<file path="src/rtl/drainer_pkg.sv">
// ============================================================================
// drainer_pkg: shared types and constants for the word-to-byte drainer.
// Rev 1.0
// ============================================================================
`default_nettype none

package drainer_pkg;

  localparam int BYTES_PER_WORD = 4;
  localparam int BYTE_BITS      = 8;

  typedef enum logic {
    IDLE = 1'b0,
    SEND = 1'b1
  } drain_state_t;

  typedef logic [BYTE_BITS-1:0] byte_t;

endpackage : drainer_pkg

`default_nettype wire

</file>
<file path="src/rtl/word_fifo.sv">
// ============================================================================
// word_fifo: power-of-two word FIFO, combinational head read, wrap-bit pointers.
// Rev 1.0
// ============================================================================
`default_nettype none

module word_fifo
  import drainer_pkg::*;
#(
  parameter int WIDTH = 32,
  parameter int DEPTH = 2
) (
  input  logic             clk,
  input  logic             rst,
  input  logic             push,
  input  logic             pop,
  input  logic [WIDTH-1:0] din,
  output logic [WIDTH-1:0] dout,
  output logic             full,
  output logic             empty
);

  localparam int AW = $clog2(DEPTH);
  localparam logic [AW:0] C_PTR_ONE = (AW+1)'(1);

  logic [WIDTH-1:0] r_mem [DEPTH];
  logic [AW:0]      r_wptr;
  logic [AW:0]      r_rptr;
  logic             w_do_push;
  logic             w_do_pop;

  // Full when the pointers address the same slot but differ in the wrap bit.
  assign empty = (r_wptr == r_rptr);
  assign full  = (r_wptr[AW] != r_rptr[AW]) && (r_wptr[AW-1:0] == r_rptr[AW-1:0]);
  assign dout  = r_mem[r_rptr[AW-1:0]];

  assign w_do_push = push && !full;
  assign w_do_pop  = pop && !empty;

  always_ff @(posedge clk or posedge rst) begin
    if (rst) begin
      r_wptr <= '0;
      r_rptr <= '0;
    end else begin
      if (w_do_push) r_wptr <= r_wptr + C_PTR_ONE;
      if (w_do_pop)  r_rptr <= r_rptr + C_PTR_ONE;
    end
  end

  always_ff @(posedge clk) begin
    if (w_do_push) r_mem[r_wptr[AW-1:0]] <= din;
  end

endmodule : word_fifo

`default_nettype wire

</file>
<file path="src/rtl/word_drainer.sv">
// ============================================================================
// word_drainer: buffers 32-bit words and streams them out MSB byte first.
// Rev 1.0
// ============================================================================
`default_nettype none

module word_drainer
  import drainer_pkg::*;
#(
  parameter int WORD_W = 32,
  parameter int BYTE_W = 8,
  parameter int DEPTH  = 2
) (
  input  logic              clk,
  input  logic              rst,
  input  logic [WORD_W-1:0] word_in,
  input  logic              word_valid,
  output logic              word_ready,
  output logic [BYTE_W-1:0] byte_out,
  output logic              byte_valid,
  input  logic              byte_ready,
  output logic              busy
);

  localparam int CNT_W = $clog2(BYTES_PER_WORD);
  localparam logic [CNT_W-1:0] C_CNT_LAST = CNT_W'(BYTES_PER_WORD - 1);
  localparam logic [CNT_W-1:0] C_CNT_ONE  = CNT_W'(1);

  drain_state_t      r_state;
  drain_state_t      w_state_nxt;
  logic [WORD_W-1:0] r_shreg;
  logic [WORD_W-1:0] w_shreg_nxt;
  logic [CNT_W-1:0]  r_cnt;
  logic [CNT_W-1:0]  w_cnt_nxt;
  logic              r_byte_valid;
  logic              w_byte_valid_nxt;

  logic              w_push;
  logic              w_pop;
  logic              w_full;
  logic              w_empty;
  logic [WORD_W-1:0] w_head;

  assign w_push = word_valid && !w_full;

  word_fifo #(
    .WIDTH (WORD_W),
    .DEPTH (DEPTH)
  ) u_fifo (
    .clk   (clk),
    .rst   (rst),
    .push  (w_push),
    .pop   (w_pop),
    .din   (word_in),
    .dout  (w_head),
    .full  (w_full),
    .empty (w_empty)
  );

  always_ff @(posedge clk or posedge rst) begin
    if (rst) begin
      r_state      <= IDLE;
      r_shreg      <= '0;
      r_cnt        <= '0;
      r_byte_valid <= 1'b0;
    end else begin
      r_state      <= w_state_nxt;
      r_shreg      <= w_shreg_nxt;
      r_cnt        <= w_cnt_nxt;
      r_byte_valid <= w_byte_valid_nxt;
    end
  end

  always_comb begin
    w_state_nxt      = r_state;
    w_shreg_nxt      = r_shreg;
    w_cnt_nxt        = r_cnt;
    w_byte_valid_nxt = r_byte_valid;
    w_pop            = 1'b0;
    case (r_state)
      IDLE: begin
        if (!w_empty) begin
          w_shreg_nxt      = w_head;
          w_pop            = 1'b1;
          w_cnt_nxt        = '0;
          w_byte_valid_nxt = 1'b1;
          w_state_nxt      = SEND;
        end
      end
      SEND: begin
        if (r_byte_valid && byte_ready) begin
          if (r_cnt != C_CNT_LAST) begin
            w_shreg_nxt = r_shreg << BYTE_W;
            w_cnt_nxt   = r_cnt + C_CNT_ONE;
          end else if (!w_empty) begin
            // Reload straight from the FIFO so consecutive words leave no gap.
            w_shreg_nxt = w_head;
            w_pop       = 1'b1;
            w_cnt_nxt   = '0;
          end else begin
            w_byte_valid_nxt = 1'b0;
            w_state_nxt      = IDLE;
          end
        end
      end
      default: begin
        w_state_nxt      = IDLE;
        w_byte_valid_nxt = 1'b0;
      end
    endcase
  end

  assign word_ready = !w_full;
  assign byte_out   = r_shreg[WORD_W-1 -: BYTE_W];
  assign byte_valid = r_byte_valid;
  assign busy       = (r_state == SEND) || !w_empty;

endmodule : word_drainer

`default_nettype wire
</file>
<file path="config.mk">
export PLATFORM = ihp-sg13g2
export DESIGN_NAME = word_drainer
export DESIGN_NICKNAME = d
export VERILOG_FILES = /design/src/rtl/drainer_pkg.sv /design/src/rtl/word_fifo.sv /design/src/rtl/word_drainer.sv
export SDC_FILE = /design/constraint.sdc
export NUM_CORES = 1
export LEC_CHECK = 0
export BUFFER_PORTS_ARGS = -buffer_cell sg13g2_buf_1
export CAP_MARGIN = 30
export CORE_UTILIZATION = 47
export DETAILED_ROUTE_END_ITERATION = 10
export PLACE_DENSITY = 0.67
export SLEW_MARGIN = 15
export SYNTH_ARGS = -nofsm -noshare
export SYNTH_HDL_FRONTEND = slang
export SYNTH_HIERARCHICAL = 1
export SYNTH_SLANG_ARGS = --single-unit
</file>
<file path="constraint.sdc">
create_clock -name clk -period 2.9 [get_ports clk]
set_clock_uncertainty 0.1 [all_clocks]
set_input_delay 0.29 -clock clk [delete_from_list [all_inputs] [get_ports clk]]
set_output_delay 0.29 -clock clk [all_outputs]
set_load 0.02 [all_outputs]
</file>
======== Word level (Yosys, flattened, before mapping) ========
Memories as Yosys holds them, arrays and structs flattened.
Cells that the tools add are included.
cells by class
  add/subtract/negate cells ............... 3
  reduce and logical (&&, ||, !) cells .... 9
  bitwise operators ....................... 1
  equal/unequal tests ..................... 8
  muxes and demuxes ....................... 22
operator list
  cell                                                    count
  2-to-1 mux 32 bit                                       3
  case mux 32 bit (2 select lines)                        1
  2-to-1 mux 1 bit                                        11
  adder 2 x 1 -> 2 bit (second input constant)            3
  2-to-1 mux 2 bit                                        3
  inequality test 2 bit (second input constant)           3
  case mux 1 bit (2 select lines)                         3
  logical AND 1 bit                                       5
  inequality test 2 x 1 -> 1 bit (second input constant)  2
  case mux 2 bit (2 select lines)                         1
  AND reduction 4 bit                                     1
  equality test 2 bit                                     1
  zero test 1 bit                                         2
  equality test 1 bit                                     1
  logical OR 1 bit                                        1
  inequality test 1 bit                                   1
  NOT 1 bit                                               1
storage, ports and cells
  bits in writable memories ............... 64
  output and inout port bits .............. 11
  memories ................................ 1
  word-level logic and storage cells ...... 50
  flip-flop bits (word level) ............. 40
  input port bits ......................... 36
memory list
  memory        words  width  rd ports  clocked after Yosys merged registers in  write ports  RTL line         source
  u_fifo.r_mem  2      32     1         0                                        1            word_fifo.sv:26  logic [WIDTH-1:0] r_mem [DEPTH];

======== Depth between registers and ports, before layout ========
Gate-level depths: netlist of the first run.
  depth in word-level cells ............... 7
  gate-level depth with buffers ........... 10
  mapped depth without buffers ............ 6

======== By module ========
Netlist of the first run, hierarchy kept.
modules (own cells, without submodules)
  module        instances  sequential area each (um^2)  area an instance (um^2)  cells each
  word_fifo     1          3,331.2                      5,535.7                  202
  word_drainer  1          1,763.6                      3,543.5                  169

======== Worst setup path before layout of the first run ========
No wires, ideal clock.
  path type ............................... reg2reg
  start ................................... register u_fifo.r_rptr[0]
  end ..................................... memory u_fifo.r_mem[1][10]
  stages on the path, launching flop included .. 10
  period minus slack after synthesis ...... 1.498 ns
  library setup time ...................... 0.122 ns
  required time ........................... 2.678 ns
  setup slack ............................. 1.402 ns
  arrival time ............................ 1.276 ns
  path buffers ............................ 3
  cell sequence ........................... dfrbpq_1 -> buf_1 -> buf_2 -> xor2_1 -> nor2_1 -> nor2b_1 -> nand2_1 -> a21oi_2 -> buf_8 -> mux2_1
between the ends
  word-level cells in the longest chain between the ends .. 7
RTL lines
  item                                    RTL line            source
  from (decl)                             word_fifo.sv:28     logic [AW:0] r_rptr;
  from (signal assigned)                  word_fifo.sv:46     if (w_do_pop) r_rptr <= r_rptr + C_PTR_ONE;
  equality test 1 bit                     word_fifo.sv:34     assign full = (r_wptr[AW] != r_rptr[AW]) && (r_wptr[AW-1:0] == r_rptr[AW-1:0]);
  logical AND 1 bit                       word_fifo.sv:34
  net w_full                              word_drainer.sv:40  logic w_full;
  zero test 1 bit                         word_drainer.sv:44  assign w_push = word_valid && !w_full;
  logical AND 1 bit                       word_drainer.sv:44
  net w_push                              word_drainer.sv:38  logic w_push;
  logical AND 1 bit                       word_fifo.sv:37     assign w_do_push = push && !full;
  2-to-1 mux 1 bit                        word_fifo.sv:51     if (w_do_push) r_mem[r_wptr[AW-1:0]] <= din;
  2-to-1 mux 1 bit (not written as such)  word_fifo.sv:51
  to (decl)                               word_fifo.sv:26
The timed path passes the listed nets, and every way through them passes these cells.

======== Worst setup path after layout of the first run ========
  start ................................... register u_fifo.r_rptr[1]
  end ..................................... output busy
between the ends
  word-level cells in the longest chain between the ends .. 3
RTL lines
  item                 RTL line             source
  equality test 2 bit  word_fifo.sv:33      assign empty = (r_wptr == r_rptr);
  net w_empty          word_drainer.sv:41   logic w_empty;
  zero test 1 bit      word_drainer.sv:116  assign busy = (r_state == SEND) || !w_empty;
  logical OR 1 bit     word_drainer.sv:116
  to (decl)            word_drainer.sv:22   output logic busy
The timed path passes the listed nets, and every way through them passes these cells.

==> metrics.txt, run 1 <==
status complete, but fails checks; failing checks max-fanout violations; CP endpoint kind output port; DP HPWL 9800 microns; TritonRoute pass-1 iters 4; Residual DRC 0; critical path startpoint u_fifo/r_rptr[1]; Area contributors post-synth dfrbpq_1 (56%), mux2_1 (27%), buf_8 (2.9%); largest net degree at the start of global routing 17; CTS Buf Count 17; Hold Crit Class in -> reg; CTS clk-pin slew, worst paths 30 ps; vias per cell 5.67; remaining antenna violation count 0; critical path's largest stage delay 350 ps; synthesized cell area 9080 sq um; global route overflow 0; post-synthesis sequential area ratio 56.1%; Synth area leader dfrbpq_1; chip width 174 microns; GP Congestion 0.483; Synth Area per Inst 24.5 sq um; Reg2Reg Launch Point u_fifo/r_rptr[1]; setup violators final 0; Peak supply drop 4.16 mV; # rows 36; Slew Viols, Final 0; Worst-Margin Slew 572 ps; initial antenna violation count 0; Antenna Cells 0; share of cells above drive strength 1 6.11%; Root Buffer buf_8; # IOs 47; CP dominant cell by count buf_1; PwrDens 600 nW/um^2; f_max 0.479 GHz; CTS tree built; Worst-Skew Late Latency 300 ps; post-CTS setup buffers 0; cts hold-fix bufs 0; post-layout min period 2090 ps; Nets 537; Max-Cap Viols 0; fillcell total 984; CP cell instances xor2_1 -> nor2_1 -> buf_1 -> buf_1 -> nand2b_1 -> buf_1; final period utilization 72.0%; die height 174 microns; leakage power total 596 nW; Post-synth top cells mux2_1 (137), dfrbpq_1 (104), nor2b_1 (27); vias in the first global route 3,255; first-pass GRT wire length 20,500 microns; Worst Path Arrival 1700 ps; Synth Instances 371; Die ar. 30,300 sq um; total global-route track usage 6.01%; IO Port Bufs 46; H-tree levels 4; initial cell density of the core 48.1%; Netlist cell types 25; Post-synth top flop dfrbpq_1; CP Launch Type flop; most common cell in the synthesized netlist mux2_1; Final Hold Fails 0; core area 18,900 sq um; Slowest-stage cell, CP nor2_1; YS warnings 4; max-fanout violation count 1; Max-slew headroom 77.2%; via count 2,873; Tapcells 0; unrepaired setup endpoints after global routing no; DR WL/cell 25.3 microns; top-area cell type share of the netlist area 56.1%; area growth from synthesis to layout 15.0%; post-route setup slack 811 ps; worst setup path class reg -> out; clock sink count 104; critical path fanouts, max 8; final wirelength 12,800 microns; drt initial violations 91; WP data required 2510 ps; worst hold path startpoint word_in[24]; pre-CTS setup slack 934 ps; setup_tns 0 ps; post-CTS sizing 0; FF+latch count, synth 104; Clock Tree Buf Depth 2
[area by class of cell]
type	count	area (sq um)	share of cell area, %
Clock buffer	17	749	7.18
Multi-Input combinational cell	229	3480	33.4
Tie cell	64	464	4.45
Clock inverter	8	43.5	0.417
Timing Repair Buffer	78	566	5.42
Sequential cell	104	5090	48.8
Inverter	7	38.1	0.365
[critical path: cells and delay by family, from the launching register on]
| family | cells | cell delay (ps) |
|---|---|---|
| flops | 1 | 260 |
| xor+xnor | 1 | 170 |
| buf+inv | 3 | 510 |
| simple gates | 2 | 460 |
[cell usage in the layout, fill, tap and decap left out]
| cell type | count |
|---|---|
| o21ai_1 | 6 |
| nor2_1 | 2 |
| a21o_1 | 10 |
| nand2_1 | 8 |
| or3_1 | 1 |
| a21oi_2 | 3 |
| nand2_2 | 2 |
| and2_1 | 8 |
| mux2_1 | 137 |
| xor2_1 | 2 |
| a21oi_1 | 2 |
| tiehi | 64 |
| mux2_2 | 9 |
| nand4_1 | 3 |
| nand3_1 | 4 |
| buf_16 | 16 |
| dfrbpq_1 | 104 |
| buf_8 | 1 |
| xnor2_1 | 1 |
| inv_1 | 15 |
| buf_1 | 78 |
| nor2b_1 | 27 |
| nand2b_1 | 4 |
[metrics by stage]
stage                     instances  hold WS (ps)  util, %  power, mW  cell area [sq um]
final                           507          91.8     55.3       6.27              10400
after CTS                       507          70.2     55.3       6.34              10400
after detailed placement        482           202     51.1       5.06               9650
after global placement          482           199     51.1       5.02               9650
after floorplan                 434           191        -       4.79               9540
after global routing            507          62.0     55.3       6.60              10400
[per-layer routing]
| metal | routed length [microns] | part of all wire (%) | global-route usage, % |
|---|---|---|---|
| Metal5 | 15 | 0.12 | 0 |
| Metal4 | 93 | 0.73 | 0 |
| Metal3 | 5690 | 44 | 9.73 |
| Metal2 | 7000 | 55 | 14.9 |
[final timing paths]
kind	endpoint	slack [ps]	cells after the start
min in group asynchronous	u_fifo/r_wptr[0]	190	2
worst max-delay path	busy	810	6
worst min-delay path	u_fifo/r_mem[0][24]	90	2
worst min register to register	r_shreg[5]	210	1
max in group asynchronous	r_shreg[8]	1780	5
worst max register to register	u_fifo/r_mem[1][16]	880	8
[sequential cells by signal (all words and copies together) (netlist names)]
signal         count
r_cnt              2
r_shreg           32
u_fifo/r_rptr      2
u_fifo/r_mem      64
u_fifo/r_wptr      2
r_state            1
byte_valid         1
[power by group]
group	internal [mW]	switching [mW]	total, mW
combinational	1.15	0.750	1.90
sequential	2.88	0.236	3.12
clock	0.834	0.411	1.25
[kinds of logic after synthesis]
logic type             count (synthesis)  synth area share [%]
AO/OA/AOI/OAI                         21                  2.68
XOR/XNOR                               3                 0.480
buffers and inverters                 37                  5.46
flip-flops                           104                  56.1
multiplexers                         146                  29.4
other                                  1                0.0799
AND/OR/NAND/NOR                       59                  5.84
Power figures use the tool's default switching activity.
==> run 2, diff against run 1 <==
--- a/config.mk
+++ b/config.mk
@@ -9,7 +9,7 @@
 export CAP_MARGIN = 30
 export CORE_UTILIZATION = 47
 export DETAILED_ROUTE_END_ITERATION = 10
-export PLACE_DENSITY = 0.67
+export PLACE_DENSITY = 0.7
 export SLEW_MARGIN = 15
 export SYNTH_ARGS = -nofsm -noshare
 export SYNTH_HDL_FRONTEND = slang
==> constraint.sdc (replaced) <==
create_clock -name clk -period 1.8 [get_ports clk]
set_clock_uncertainty 0.1 [all_clocks]
set_input_delay 0.18 -clock clk [delete_from_list [all_inputs] [get_ports clk]]
set_output_delay 0.18 -clock clk [all_outputs]
set_load 0.02 [all_outputs]
==> run 2 against run 1 <==
Compared with the run above:
- the flow still finishes with violations (max-fanout violations)
- core utilization up 3.2 points
- largest power group unchanged
- first-iteration DRC count is 26% higher
- flip-flop and latch count is the same
- count of clock-buffer cells in the layout unchanged
- via count grew 2.5%
- sequential share of layout area fell by 2.7 points
==> metrics.txt, run 2 (synthesized netlist as in run 1, its figures left out) <==
initial cell density of the core 48.1%; WL Metal3 5610 microns; Slew Viols, Final 0; Max-Cap Viols 0; CTS Buf Count 17; PwrDens 926 nW/um^2; Nets 573; worst r2r path cells 8; final period utilization 91.7%; setup violators final 0; Worst Path Arrival 1730 ps; first-pass GRT wire length 20,500 microns; Metal2 wire length 7150 microns; finished layout cell area 11,000 sq um; setup_tns 0 ps; critical path fanouts, max 7; fillcell total 933; largest net degree at the start of global routing 17; CTS tree built; Worst-Margin Slew 259 ps; TritonRoute pass-1 iters 4; # rows 36; drt initial violations 115; footprint of the multi-input gates 3480 sq um; Largest register FFs 64; Tapcells 0; vias per cell 5.42; GP Congestion 0.477; leakage power total 576 nW; Metal4 wire len 225 microns; Max-slew headroom 89.7%; Worst-Skew Late Latency 300 ps; Hold Crit Class in -> reg; # IOs 47; post-layout min period 1650 ps; post-route non-filler standard cell count 543; DP HPWL 9890 microns; CP endpoint kind flop; core area 18,900 sq um; Root Buffer buf_8; via count 2,944; initial antenna violation count 0; Peak supply drop 9.98 mV; Antenna Cells 0; vias in the first global route 3,236; failing checks max-fanout violations; global route overflow 0; Final Hold Fails 0; CTS clk-pin slew, worst paths 30 ps; Reg area 5090 sq um; hold depth 2; final wirelength 13,000 microns; IO Port Bufs 46; die height 174 microns; total global-route track usage 5.93%; DP Cell Count 485; CP Launch Type flop; remaining antenna violation count 0; total power 10.2 mW; DR WL/cell 23.9 microns; H-tree levels 4; Residual DRC 0; f_max 0.606 GHz; WP data required 1870 ps; most common cell after layout, fill and taps aside mux2_1; worst setup path class reg -> reg; max-fanout violation count 1; Die ar. 30,300 sq um; share of cells above drive strength 1 7.55%; area growth from synthesis to layout 21.6%; clock sink count 104; post-CTS sizing 0; status complete, but fails checks; chip width 174 microns; Area after DPL 9730 sq um; unrepaired setup endpoints after global routing no; most frequent cells in the layout mux2_1 (137), dfrbpq_1 (104), buf_1 (73), tiehi (64), dlygate4sd3_1 (31); Clock Tree Buf Depth 2
-- run 2: final cells by class --
class	count	area share, %
clock buffers	17	6.79
clock inverters	8	0.394
inverters	7	0.345
multi-input cells	229	31.5
flip-flops and latches	104	46.1
tie cells	64	4.21
repair buffers	114	10.6
-- run 2: per-stage QoR --
step,hold slack (ps),utilization (%),setup WS [ps]
floorplan,191,-,302
global placement,206,51.5,279
detailed placement,209,51.5,196
CTS,1.71,58.3,73.2
global route,3.25,58.5,14.0
finish,14.6,58.5,149
-- run 2: critical path, cell delays in order (launching register included) --
cell and delay [ps]:
dfrbpq_1 250, xnor2_1 170, nor2_1 90, nor2b_1 120, nand2_1 140, a21oi_2 190
buf_2 190, buf_8 110, mux2_1 160
-- run 2: worst paths after layout --
kind | from | end | slack, ps
max | u_fifo/r_rptr[1] | u_fifo/r_mem[1][6] | 150
min | word_in[23] | u_fifo/r_mem[0][23] | 10
max reg2reg | u_fifo/r_rptr[1] | u_fifo/r_mem[1][6] | 150
min reg2reg | r_shreg[26] | r_shreg[26] | 210
max in group asynchronous | rst | r_shreg[14] | 1050
min in group asynchronous | rst | u_fifo/r_wptr[0] | 70
-- run 2: power breakdown --
part	internal, mW	switching, mW
Clock	1.34	0.667
Combinational	1.97	1.20
Sequential	4.65	0.395
-- run 2: repair_timing --
action	in CTS	in global routing
hold endpoints to repair	58	2
hold buffers	30	1
setup buffers	0	2
setup endpoints to repair	0	1
-- run 2: per-layer routing --
layer / global-route usage [%] / share of wire, % / vias to the layer above
Metal1: - / - / 1644
Metal2: 15.1 / 55 / 1265
Metal3: 9.30 / 43 / 35
Metal4: 0 / 1.7 / 0
Metal5: 0 / 0 / -
==> run 3, diff against run 2 <==
--- a/config.mk
+++ b/config.mk
@@ -9,7 +9,7 @@
 export CAP_MARGIN = 30
 export CORE_UTILIZATION = 47
 export DETAILED_ROUTE_END_ITERATION = 10
-export PLACE_DENSITY = 0.7
+export PLACE_DENSITY = 0.76
 export SLEW_MARGIN = 15
 export SYNTH_ARGS = -nofsm -noshare
 export SYNTH_HDL_FRONTEND = slang
==> run 3 against run 2 <==
Compared with the run above:
- largest cell class unchanged
- worst setup slack improved by 5.7 ps
- via count rose by 2.9%
- largest power group unchanged
- first-iteration DRC count fell by 4.3%
- flip-flop and latch count did not move
- die area did not move
- non-clock buffer count rose by 7
- critical endpoint is now busy
- global-route usage rose by 0.37 points
- final cell count rose by 1.3%
- highest routed layer unchanged
- the flow still finishes with violations (max-fanout violations)
- fmax rose by 0.34%
- combinational power rose by 3%
==> metrics.txt, run 3 (synthesized netlist as in run 1, its figures left out) <==
Max-Cap Viols 0; worst setup path class reg -> out; global route overflow 0; Antenna Cells 0; Area after DPL 9740 sq um; critical path startpoint u_fifo/r_wptr[0]; DP Cell Count 493; most common cell after layout, fill and taps aside mux2_1; total power 10.3 mW; worst hold path startpoint word_in[26]; total global-route track usage 6.30%; max-fanout violation count 1; reg2reg end u_fifo/r_mem[1][18]; failing checks max-fanout violations; final wirelength 13,500 microns; vias in the first global route 3,404; Worst Setup EP busy; initial antenna violation count 0; largest net degree at the start of global routing 17; utilization after layout 58.7%; chip width 174 microns; # IOs 47; setup violators final 0; DP HPWL 10,300 microns; CTS Buf Count 17; WP data required 1520 ps; Hold Crit Class in -> reg; initial cell density of the core 48.1%; post-route non-filler standard cell count 550; PwrDens 932 nW/um^2; post-route setup slack 154 ps; Final Hold Fails 0; finished layout cell area 11,100 sq um; post-layout min period 1650 ps; Root Buffer buf_8; IO Port Bufs 46; share of cells above drive strength 1 8.55%; H-tree levels 4; CTS tree built; Reg2Reg Launch Point u_fifo/r_wptr[1]; die height 174 microns; # rows 36; DR WL/cell 24.5 microns; most frequent cells in the layout mux2_1 (137), dfrbpq_1 (101), buf_1 (78), tiehi (64), dlygate4sd3_1 (31); worst r2r path cells 8; Worst-Skew Late Latency 300 ps; area growth from synthesis to layout 22.0%; pre-CTS setup slack 135 ps; CP Launch Type flop; critical path fanouts, max 8; unrepaired setup endpoints after global routing no; Nets 580; remaining antenna violation count 0; drt initial violations 110; GP Congestion 0.483; status complete, but fails checks; Worst Path Arrival 1370 ps; Worst-Margin Slew 246 ps; CP endpoint kind output port; final period utilization 91.4%; vias per cell 5.51; setup_tns 0 ps; Die ar. 30,300 sq um; Clock Tree Buf Depth 2; core area 18,900 sq um; Residual DRC 0; Peak supply drop 12.3 mV; leakage power total 577 nW; f_max 0.608 GHz; TritonRoute pass-1 iters 5; first-pass GRT wire length 22,000 microns; Tapcells 0; Largest register FFs 64; fillcell total 916; Max-slew headroom 90.2%; Worst R2R Setup Slack 190 ps; CTS clk-pin slew, worst paths 30 ps; clock sink count 104; Slew Viols, Final 0; worst hold margin 8.08 ps; via count 3,029
[run 3: cell types whose count changed in the layout (fill, tap and decap cells not counted), sizes merged]
cell and delta:
buf +7
[run 3: layout make-up]
class	count	area, sq um	share of cell area, %
clock buffer	17	749	6.77
clock inverter	8	43.5	0.393
inverter	7	38.1	0.344
multi-input combinational	229	3490	31.5
sequential	104	5100	46.1
tie	64	464	4.19
timing repair buffer	121	1190	10.8
[run 3: timing repair]
| action | in CTS | in global routing |
|---|---|---|
| setup buffers | 1 | 0 |
| endpoints found under the setup margin | 1 | 25 |
| endpoints found under the hold margin | 60 | 0 |
| gates resized for setup | 3 | 8 |
| pin swaps | 0 | 1 |
| hold buffers | 31 | 0 |
[run 3: worst min-delay path by stage]
stage | endpoint | slack [ps] | depth (start not counted)
6_report | u_fifo/r_mem[1][26] | 8 | 2
3_3_place_gp | r_shreg[2] | 200 | 1
2_1_floorplan | r_shreg[0] | 190 | 1
3_5_place_dp | r_shreg[1] | 200 | 1
4_1_cts | u_fifo/r_mem[0][26] | 4 | 2
5_1_grt | u_fifo/r_mem[1][26] | 8 | 2
[run 3: per-layer routing]
| metal | vias up | global-route usage (%) | wire [microns] |
|---|---|---|---|
| Metal5 | - | 0 | 0 |
| Metal4 | 0 | 0 | 178 |
| Metal3 | 35 | 9.84 | 5660 |
| Metal2 | 1333 | 16.1 | 7660 |
| Metal1 | 1661 | - | - |
[run 3: worst max-delay path, cell delays in order (launching register included)]
cell,delay [ps]
dfrbpq_2,220
xor2_1,130
nor2_2,80
buf_1,100
buf_4,100
buf_2,100
buf_4,130
nand2b_1,80
buf_1,130
[run 3: report_power, final]
| group | total [mW] | internal [mW] | switching [mW] |
|---|---|---|---|
| combinational | 3.27 | 2.01 | 1.27 |
| sequential | 5.04 | 4.65 | 0.393 |
| clock | 2.01 | 1.34 | 0.664 |
| total | 10.3 | 8.00 | 2.32 |
